[config.mk]
export PLATFORM = ihp-sg13g2
export DESIGN_NAME = pipeline_wrapped_nch
export DESIGN_NICKNAME = d
export VERILOG_FILES = /design/src/rtl/pipeline_wrapped_nch.sv
export SDC_FILE = /design/constraint.sdc
export NUM_CORES = 1
export LEC_CHECK = 0
export ABC_AREA = 1
export BUFFER_PORTS_ARGS = -buffer_cell sg13g2_buf_2
export CAP_MARGIN = 5
export CORE_AREA = 18 18 175 178
export CTS_CLUSTER_DIAMETER = 30
export CTS_CLUSTER_SIZE = 5
export DETAILED_ROUTE_END_ITERATION = 12
export DIE_AREA = 0 0 193 196
export GPL_TIMING_DRIVEN = 0
export PLACE_DENSITY = 0.86
export REMOVE_ABC_BUFFERS = 1
export SYNTH_ARGS = -nofsm -noshare
export SYNTH_HDL_FRONTEND = slang
export SYNTH_SLANG_ARGS = --single-unit
[constraint.sdc]
create_clock -name clk -period 7.8 [get_ports clk]
set_clock_uncertainty 0.1 [all_clocks]
set_input_delay 0.78 -clock clk [delete_from_list [all_inputs] [get_ports clk]]
set_output_delay 0.78 -clock clk [all_outputs]
set_load 0.02 [all_outputs]
[src/rtl/pipeline_wrapped_nch.sv]
// NUM_CH independent pipelines sharing one increment stage through a round-robin arbiter.
// Losing channels stall globally or locally; per-channel flush and a saturating contention counter.
module pipeline_wrapped_nch #(
    parameter int NUM_CH      = 2,
    parameter int DATA_W      = 32,
    parameter int POST_STAGES = 1,
    parameter int STALL_MODE  = 0
) (
    input  logic                     clk,
    input  logic                     reset,
    input  logic [NUM_CH*DATA_W-1:0] in_data,
    input  logic [NUM_CH-1:0]        in_valid,
    input  logic [NUM_CH-1:0]        flush,
    output logic [NUM_CH*DATA_W-1:0] out_data,
    output logic [NUM_CH-1:0]        out_valid,
    output logic [NUM_CH-1:0]        stall,
    output logic [NUM_CH-1:0]        grant,
    output logic [15:0]              conflict_count
);
    localparam int PTR_W = (NUM_CH > 1) ? $clog2(NUM_CH) : 1;

    typedef logic [NUM_CH-1:0][DATA_W-1:0] lane_t;

    function automatic logic [DATA_W-1:0] res_op(input logic [DATA_W-1:0] v);
        return v + DATA_W'(1);
    endfunction

    function automatic logic [15:0] sat_inc16(input logic [15:0] v);
        return (v == 16'hFFFF) ? v : v + 16'd1;
    endfunction

    lane_t             in_lanes;
    logic [NUM_CH-1:0] vld_p0_q, vld_p0_d;
    lane_t             data_p0_q, data_p0_d;
    logic [NUM_CH-1:0] vld_p1_q, vld_p1_d;
    lane_t             data_p1_q, data_p1_d;
    logic [PTR_W-1:0]  rr_ptr_q, rr_ptr_d;
    logic [15:0]       cnt_q, cnt_d;
    logic [NUM_CH-1:0] req, grant_w, lose, stall_w;
    logic [PTR_W-1:0]  win_idx;
    logic              found;
    logic              contend;

    assign in_lanes = in_data;

    // Round robin: scan upward from the channel after the last winner, wrapping.
    always_comb begin
        req     = vld_p0_q & ~flush;
        grant_w = '0;
        win_idx = rr_ptr_q;
        found   = 1'b0;
        for (int k = 1; k <= NUM_CH; k++) begin
            for (int c = 0; c < NUM_CH; c++) begin
                if (!found && req[c] && (c == (int'(rr_ptr_q) + k) % NUM_CH)) begin
                    found      = 1'b1;
                    grant_w[c] = 1'b1;
                    win_idx    = PTR_W'(c);
                end
            end
        end
        contend = ($countones(req) > 1);
    end

    always_comb begin
        lose = req & ~grant_w;
        if (STALL_MODE == 1) begin
            stall_w = lose;
        end else begin
            stall_w = (|lose) ? '1 : '0;
        end
        stall_w = stall_w & ~flush;
    end

    assign stall = stall_w;
    assign grant = grant_w;

    always_comb begin
        vld_p0_d  = vld_p0_q;
        data_p0_d = data_p0_q;
        for (int c = 0; c < NUM_CH; c++) begin
            if (flush[c]) begin
                vld_p0_d[c] = 1'b0;
            end else if (!stall_w[c]) begin
                vld_p0_d[c]  = in_valid[c];
                data_p0_d[c] = in_lanes[c];
            end else if (grant_w[c]) begin
                // Granted but frozen by a global stall: its item moved on, leave a bubble.
                vld_p0_d[c] = 1'b0;
            end
            data_p1_d[c] = res_op(data_p0_q[c]);
        end
        vld_p1_d = grant_w & ~flush;
        rr_ptr_d = found ? win_idx : rr_ptr_q;
        cnt_d    = contend ? sat_inc16(cnt_q) : cnt_q;
    end

    // S0 input registers / S1 resource result / arbiter state
    always_ff @(posedge clk or posedge reset) begin
        if (reset) begin
            vld_p0_q  <= '0;
            data_p0_q <= '0;
            vld_p1_q  <= '0;
            data_p1_q <= '0;
            rr_ptr_q  <= PTR_W'(NUM_CH - 1);
            cnt_q     <= '0;
        end else begin
            vld_p0_q  <= vld_p0_d;
            data_p0_q <= data_p0_d;
            vld_p1_q  <= vld_p1_d;
            data_p1_q <= data_p1_d;
            rr_ptr_q  <= rr_ptr_d;
            cnt_q     <= cnt_d;
        end
    end

    assign conflict_count = cnt_q;

    generate
        if (POST_STAGES > 0) begin : g_post
            logic [NUM_CH-1:0] vld_p2_q  [POST_STAGES];
            lane_t             data_p2_q [POST_STAGES];

            // Post-resource shift stages; flush clears the channel's valid everywhere.
            always_ff @(posedge clk or posedge reset) begin
                if (reset) begin
                    for (int s = 0; s < POST_STAGES; s++) begin
                        vld_p2_q[s]  <= '0;
                        data_p2_q[s] <= '0;
                    end
                end else begin
                    vld_p2_q[0]  <= vld_p1_q & ~flush;
                    data_p2_q[0] <= data_p1_q;
                    for (int s = 1; s < POST_STAGES; s++) begin
                        vld_p2_q[s]  <= vld_p2_q[s-1] & ~flush;
                        data_p2_q[s] <= data_p2_q[s-1];
                    end
                end
            end

            assign out_valid = vld_p2_q[POST_STAGES-1];
            assign out_data  = data_p2_q[POST_STAGES-1];
        end else begin : g_nopost
            assign out_valid = vld_p1_q;
            assign out_data  = data_p1_q;
        end
    endgenerate

endmodule

; Yosys cells after proc, flatten, opt, wreduce, memory -nomap -nowiden
; Index checks and enable logic that the tools add are counted.
[word_totals]
out_inout_bits = 86
ff_bits = 215
elab_cells = 74
input_bits = 70
[classes]
n_eq_ne = 5
magnitude_cmp = 1
n_mux = 18
bitwise = 14
n_reduce_logical = 18
n_addsub = 6
[op_table]
columns = cell, n
row1 = "adder 32 x 1 -> 32 bit, second input constant", 2
row2 = logical NOT 32 bit, 2
row3 = two-way mux 1 bit, 17
row4 = "adder 16 x 1 -> 16 bit, second input constant", 1
row5 = "equality test 16 bit, second input constant", 1
row6 = bitwise AND 2 bit, 5
row7 = AND reduction 2 bit, 4
row8 = logical AND 1 bit, 7
row9 = "inequality test 3 bit, second input constant", 2
row10 = inverter 1 bit, 5
row11 = "equality test 2 bit, first input constant", 2
row12 = inverter 2 bit, 2
row13 = nonzero test 4 bit, 1
row14 = logical NOT 1 bit, 3
row15 = "adder 1 bit, second input constant", 2
row16 = adder 1 x 1 -> 2 bit, 1
row17 = "bitwise AND 1 bit, first input constant", 2
row18 = "> comparator 2 x 1 -> 1 bit, second input constant", 1
row19 = two-way mux 2 bit, 1
row20 = OR reduction 2 bit, 1

; Depth between registers and ports, before layout
; Gate-level depths: netlist (run 1).
[logic_depth]
ltp_word = 24
mapped_depth = 20
ltp_nobuf = 20

; Worst setup path after synthesis (run 1)
; No wires, ideal clock.
[synth_timing]
kind = register to register
startpoint = reg data_p0_q[33] in the netlist's numbering
endpoint = reg data_p1_q[63] in the netlist's numbering
n_path_buf = 0
arrival_time_ns = 2.362
period_less_slack_ns = 2.580
path_slack_ns = 5.220
t_required_ns = 7.581
path_stages_with_launch = 15
cell_sequence = dfrbpq_1 nand2_2 nor3_2 nand4_1 nor3_2 nand4_1 nor3_2 nand4_1 nor3_2 nand4_1 nor3_2 nand3_1 nor3_2 nand3_1 nand2_1
[synth_rtl]
columns = element, line
row1 = start: declaration, 34  ; lane_t data_p0_q, data_p0_d;
row2 = start signal: assignment, 108  ; data_p0_q <= data_p0_d;
row3 = end signal: assignment, 110  ; data_p1_q <= data_p1_d;
row4 = end: declaration, 36  ; lane_t data_p1_q, data_p1_d;

==> impl_metrics.json, run 1 <==
{
  "r2r_slack_ns": 4.44,
  "worstMarginPinSlew_ns": 0.314,
  "floorplan.initialDensity": 0.564,
  "rows": 42,
  "worstPathMaxFanout": 5,
  "metal3WireLength_mm": 8.87,
  "setup_viol_count_final": 0,
  "dp_hpwl_mm": 17.0,
  "rsz0062_at_grt": "false",
  "placed_cells_incl_taps": 763,
  "metal4WireLength_um": 298,
  "tapCellCount": 0,
  "worst_skew_pair_latency_ns": 0.32,
  "cp-start-kind": "flip-flop",
  "p_total_w": 0.00340,
  "yosys_warning_total": 1,
  "yosys.cell_types.count": 22,
  "req_time_crit_path_ns": 7.90,
  "final_layout_size_suffix_gt1_frac": 0.289,
  "slew_headroom": 0.875,
  "xor_xnor_share_of_the_synthesized_area": 0.0621,
  "sw_frac_of_total": 0.159,
  "net-switching-power_w": 0.000540,
  "drv.max_cap_violation_count": 0,
  "grt_start_max_net_pins": 9,
  "run_status": "finished, final reports clean",
  "detailroute.via_count": 4786,
  "cts_setup_buffers": 0,
  "synthesis.area_um2": 14000,
  "synth_sequential_area_ratio": 0.751,
  "reg2regPathDepth": 14,
  "synth_comb_area_leader": "simple AND/OR/NAND/NOR gates",
  "antennaDiodeCount": 0,
  "leading_post_synthesis_cells_by_cell_area": "sg13g2_dfrbpq_1 (75%), sg13g2_xnor2_1 (4.3%), sg13g2_mux2_1 (3.4%), sg13g2_a21oi_1 (2.4%), sg13g2_nor2_1 (2.4%)",
  "io_pins": 156,
  "synth.area.mux_share": 0.0351,
  "fanout_violations": 0,
  "first_iter_violations": 208,
  "irDropWorstVdd_mv": 1.96,
  "clock_tree.htree_level_count": 3,
  "finalSetupTns_ns": 0,
  "buffer_ports.inserted": 155,
  "commonest_non_fill_non_tap_cell_in_the_layout": "sg13g2_dfrbpq_1",
  "drv_slew": 0,
  "fin_nets": 897,
  "cts.sinks": 215,
  "vias_cell": 5.60,
  "via_count_of_the_first_global_routing_pass": 5047,
  "wl_metal2_mm": 14.3,
  "totalWireLength_mm": 23.4,
  "die_height_um": 196,
  "gp_routability_congestion": 0.524,
  "wl_per_cell_um": 27.4,
  "comb_power_share": 0.044,
  "cts_tree": "built",
  "mostFrequentLayoutCells": "sg13g2_dfrbpq_1 (215), sg13g2_buf_2 (155), sg13g2_inv_1 (59)",
  "floorplan.die_area_um2": 37800,
  "cell_internal_pwr_w": 0.00286,
  "cts_hold_buffers": 0,
  "worst_ep_arrival_time_ns": 3.45,
  "power.clock.fraction": 0.480,
  "clock_tree.root_cell": "sg13g2_buf_8",
  "yosys_register_bits": 215,
  "grt_first_pass_wirelength_mm": 36.3,
  "firstDrtPassIters": 4,
  "finalHoldViolations": 0,
  "fraction_of_the_mapped_netlist_area_in_compound_gates": 0.0370,
  "hold_path.class": "reg2reg",
  "areaGrowthSynthToFinish_pct": 34.1,
  "synth_simple_gate_area_frac": 0.0888,
  "power_frac_seq": 0.477,
  "ant_nets": 0,
  "grt_usage": 0.0832,
  "cellPowerDensity_nw_per_um2": 181,
  "route.detailed.drc": 0,
  "synth_top_area_cell": "sg13g2_dfrbpq_1",
  "global_route.overflow_total": 0,
  "final_cells": 854,
  "synth_area_per_cell_um2": 24.8,
  "ctsResizeCount": 0,
  "core_area_um2": 24800,
  "final_min_period_over_clock_period": 0.430,
  "number_of_antenna_violations_at_the_first_check_in_global_routing": 0,
  "critPathCaptureType": "flip-flop",
  "path_clk_slew_ns": 0.02,
  "synth_top_area_frac": 0.751,
  "synthFlopType": "sg13g2_dfrbpq_1",
  "syn_inst": 566,
  "criticalPathCategory": "reg2reg",
  "static-leakage-power_nw": 577,
  "clock.fmax_ghz": 0.298,
  "cts_made_buffers": 62,
  "finalWorstPathRequiredPeriod_ns": 3.36,
  "floorplan.die.width_um": 193,
  "min_path_cells": 0,
  "cts_max_path_buffers": 3
}
==> final timing paths <==
kind,startpoint,to
max,data_p0_q[33],data_p1_q[63]
min,data_p1_q[59],out_data[59]
max reg2reg,data_p0_q[33],data_p1_q[63]
min reg2reg,data_p1_q[59],out_data[59]
max in group asynchronous,reset,out_data[4]
min in group asynchronous,reset,data_p1_q[56]
==> power groups by stage <==
stage          clock (W)  sequential, W  combinational, W
3_5_place_dp           0        0.00163          0.000147
3_3_place_gp           0        0.00165          0.000138
2_1_floorplan          0        0.00166         0.0000590
5_1_grt          0.00170        0.00163          0.000162
6_report         0.00163        0.00162          0.000148
4_1_cts          0.00165        0.00162          0.000150
==> cells by family (layout without fill, tap and decap cells) <==
family | after synthesis | count (layout)
xor gates and xnor gates | 60 | 60
AOI/OAI and AO/OA | 57 | 57
DFF | 215 | 215
buffers and inverters | 62 | 350
and+or+nand+nor | 145 | 145
muxes | 27 | 27
==> Yosys cell counts (11+ instances only) <==
cell type        number
sg13g2_xor2_1        18
sg13g2_xnor2_1       42
sg13g2_a21oi_1       37
sg13g2_buf_1         14
sg13g2_mux2_1        26
sg13g2_inv_1         48
sg13g2_o21ai_1       19
sg13g2_dfrbpq_1     215
sg13g2_nand3_1       11
sg13g2_nand2_1       43
sg13g2_nor2b_1       19
sg13g2_nor2_1        46
==> critical path, stage by stage (launching register included) <==
cell	delay, ns
sg13g2_dfrbpq_1	0.21
sg13g2_nand2_2	0.10
sg13g2_nor3_2	0.17
sg13g2_nand4_1	0.26
sg13g2_nor3_2	0.21
sg13g2_nand4_1	0.29
sg13g2_nor3_2	0.27
sg13g2_nand4_1	0.31
sg13g2_nor3_2	0.26
sg13g2_nand4_1	0.31
sg13g2_nor3_2	0.20
sg13g2_nand3_1	0.25
sg13g2_nor3_2	0.16
sg13g2_nand3_1	0.10
sg13g2_nand2_1	0.05
==> routing by layer <==
metal   part of all wire  global-route usage
Metal5                 0                   0
Metal4             0.013                   0
Metal3              0.38               0.111
Metal2              0.61               0.234
==> stage by stage <==
step	hold slack, ns	setup WS (ns)	cell area, µm²	utilization
after floorplan	0.0836	3.07	13900	-
after global placement	0.0837	2.12	15300	0.617
after detailed placement	0.0842	4.56	15700	0.633
after CTS	0.0873	4.45	18800	0.757
after global routing	0.0909	4.09	18800	0.757
final	0.0897	4.44	18800	0.757
==> cell type report <==
class,count,area [µm²]
clock buffers,74,2960
clock inverters,17,103
fillers,869,6040
inverters,48,261
multi-input cells,289,3130
flip-flops and latches,215,10500
repair buffers,211,1810
==> registers in the layout, summed over array words and instances (netlist names) <==
register / cells
data_p0_q: 64
data_p1_q: 64
out_data: 64
conflict_count: 16
out_valid: 2
vld_p0_q: 2
vld_p1_q: 2
rr_ptr_q: 1
Power figures use the tool's default switching activity.
==> inputs of run 2 (changes only) <==
--- a/config.mk
+++ b/config.mk
@@ -8,13 +8,13 @@
 export ABC_AREA = 1
 export BUFFER_PORTS_ARGS = -buffer_cell sg13g2_buf_2
 export CAP_MARGIN = 5
-export CORE_AREA = 18 18 175 178
+export CORE_AREA = 18 18 181 184
 export CTS_CLUSTER_DIAMETER = 30
 export CTS_CLUSTER_SIZE = 5
 export DETAILED_ROUTE_END_ITERATION = 12
-export DIE_AREA = 0 0 193 196
+export DIE_AREA = 0 0 199 202
 export GPL_TIMING_DRIVEN = 0
-export PLACE_DENSITY = 0.86
+export PLACE_DENSITY = 0.8
 export REMOVE_ABC_BUFFERS = 1
 export SYNTH_ARGS = -nofsm -noshare
 export SYNTH_HDL_FRONTEND = slang
==> constraint.sdc (replaced) <==
create_clock -name clk -period 3.2 [get_ports clk]
set_clock_uncertainty 0.1 [all_clocks]
set_input_delay 0.32 -clock clk [delete_from_list [all_inputs] [get_ports clk]]
set_output_delay 0.32 -clock clk [all_outputs]
set_load 0.02 [all_outputs]
==> run 2 against run 1 <==
  * Largest cell class unchanged
  * Die area increased by 6.3%
  * Register-to-register slack got worse by 4.3 ns
  * Count of clock-buffer cells in the layout decreased by 4
  * Combinational power increased by 140%
  * Cell count increased by 1.1%
  * Sequential share of layout area decreased by 0.11 points
  * Design area increased by 0.20%
  * Critical path depth increased by 4
  * Via count decreased by 0.81%
  * Routed wire length increased by 0.38%
  * Global-route usage decreased by 0.68 points
  * Clock power increased by 140%
==> impl_metrics.json, run 2 (same netlist as run 1, synthesis figures left out) <==
{
  "metal4WireLength_um": 371,
  "clock_tree.htree_level_count": 3,
  "criticalPathCategory": "reg2reg",
  "irDropWorstVdd_mv": 4.62,
  "antennaDiodeCount": 0,
  "final_cells": 863,
  "cts.sinks": 215,
  "worstSetupStartpoint": "data_p0_q[33]",
  "totalWireLength_mm": 23.5,
  "final_layout_size_suffix_gt1_frac": 0.292,
  "global_route.overflow_total": 0,
  "placed_cells_incl_taps": 761,
  "ant_nets": 0,
  "detailroute.via_count": 4747,
  "power_frac_seq": 0.482,
  "finalHoldViolations": 0,
  "clock_tree.root_cell": "sg13g2_buf_8",
  "power.clock.fraction": 0.474,
  "worstPathMaxFanout": 5,
  "cp-start-kind": "flip-flop",
  "final_min_period_over_clock_period": 0.955,
  "core_area_um2": 26400,
  "critPathCaptureType": "flip-flop",
  "rows": 43,
  "path_clk_slew_ns": 0.02,
  "finalWorstPathRequiredPeriod_ns": 3.06,
  "cellPowerDensity_nw_per_um2": 435,
  "number_of_antenna_violations_at_the_first_check_in_global_routing": 0,
  "areaGrowthSynthToFinish_pct": 34.4,
  "static-leakage-power_nw": 659,
  "dpl_cell_area_um2": 15700,
  "worst_setup_margin_ns": 0.144,
  "floorplan.die_area_um2": 40200,
  "wl_per_cell_um": 27.3,
  "hold_path_startpoint": "flush[1]",
  "grt_first_pass_wirelength_mm": 35.5,
  "cp_slowest_stage_delay_ns": 0.24,
  "worst_skew_pair_latency_ns": 0.32,
  "dp_worst_setup_slack_ns": -0.170,
  "cts_tree": "built",
  "comb_power_share": 0.044,
  "critical_path.most_common_cell": "sg13g2_nor3_2",
  "worst_ep_arrival_time_ns": 3.16,
  "fin_nets": 908,
  "route.detailed.drc": 0,
  "clock.fmax_ghz": 0.327,
  "buffer_ports.inserted": 155,
  "run_status": "finished, final reports clean",
  "gp_routability_congestion": 0.516,
  "rr_startpoint": "data_p0_q[33]",
  "via_count_of_the_first_global_routing_pass": 5010,
  "wl_metal2_mm": 14.3,
  "finish.utilization": 0.712,
  "cts_max_path_buffers": 3,
  "tapCellCount": 0,
  "grt_start_max_net_pins": 9,
  "drv.max_cap_violation_count": 0,
  "path_cells": "nand2_2 > nor3_2 > nand4_1 > nor3_2 > nand4_1 > buf_2 > nor3_2 > nand4_1 > buf_4 > nor3_2 > nand4_1 > buf_2 > nor3_2 > nand3_1 > buf_4 > nor3_2 > nand3_1 > nand2_1",
  "hold_path.class": "in2reg",
  "floorplan.initialDensity": 0.530,
  "cell_internal_pwr_w": 0.00688,
  "vias_cell": 5.50,
  "fanout_violations": 0,
  "floorplan.die.width_um": 199,
  "cts_made_buffers": 60,
  "first_iter_violations": 190,
  "mostFrequentLayoutCells": "sg13g2_dfrbpq_1 (215), sg13g2_buf_2 (159), sg13g2_buf_1 (62)",
  "die_height_um": 202,
  "worstMarginPinSlew_ns": 0.333,
  "req_time_crit_path_ns": 3.30,
  "net-switching-power_w": 0.00131,
  "drv_slew": 0,
  "setup_viol_count_final": 0,
  "sw_frac_of_total": 0.160,
  "grt_usage": 0.0763,
  "io_pins": 156,
  "metal3WireLength_mm": 8.90,
  "dp_hpwl_mm": 17.0,
  "commonest_non_fill_non_tap_cell_in_the_layout": "sg13g2_dfrbpq_1",
  "firstDrtPassIters": 4,
  "post-route-cell-area_um2": 18800,
  "slew_headroom": 0.867,
  "slowest_stage": "sg13g2_nand4_1"
}
run 2: final timing paths:
kind | endpoint | slack (ns) | cells after the start
worst max-delay path | data_p1_q[63] | 0.14 | 18
worst min-delay path | out_valid[1] | 0.07 | 2
worst max register to register | data_p1_q[63] | 0.14 | 18
worst min register to register | out_data[56] | 0.09 | 0
max in group asynchronous | data_p0_q[43] | 1.84 | 6
min in group asynchronous | conflict_count[4] | 0.33 | 3
run 2: repair_timing:
item	in CTS	in global routing
pin swaps	3	6
hold buffers	0	1
setup buffers	6	8
endpoints found under the hold margin	0	1
setup endpoints to repair	9	10
gates resized for setup	0	1
run 2: stage by stage:
stage                     TNS [ns]  hold WS, ns  power, W
final                            0       0.0677   0.00820
after floorplan            -229.78       0.0836   0.00420
after CTS                        0      0.00349   0.00823
after global routing        -0.134       0.0336   0.00839
after global placement     -430.12       0.0840   0.00436
after detailed placement    -0.592       0.0842   0.00433
run 2: final cells by class:
cell class / count / area, µm²
clock inverters: 17 / 107
repair buffers: 224 / 1940
flip-flops and latches: 215 / 10500
fillers: 1064 / 7610
inverters: 48 / 261
multi-input cells: 289 / 3130
clock buffers: 70 / 2870
run 2: critical path, delay by kind of cell (launching register included):
kind	cells	cell delay (ns)
buffers and inverters	4	0.47
DFF	1	0.22
and+or+nand+nor	14	2.13
run 2: power groups by stage:
stage / logic, W / registers [W] / clock network [W]
final: 0.000357 / 0.00395 / 0.00389
after global routing: 0.000391 / 0.00397 / 0.00403
after CTS: 0.000362 / 0.00395 / 0.00392
after detailed placement: 0.000357 / 0.00397 / 0
after global placement: 0.000336 / 0.00402 / 0
after floorplan: 0.000144 / 0.00406 / 0
run 2: routing by layer:
metal   track usage  vias to the layer above  share of wire
Metal2        0.209                     2087           0.61
Metal1            -                     2596              -
Metal5            0                        -              0
Metal4     0.000108                        0          0.016
Metal3        0.106                       64           0.38
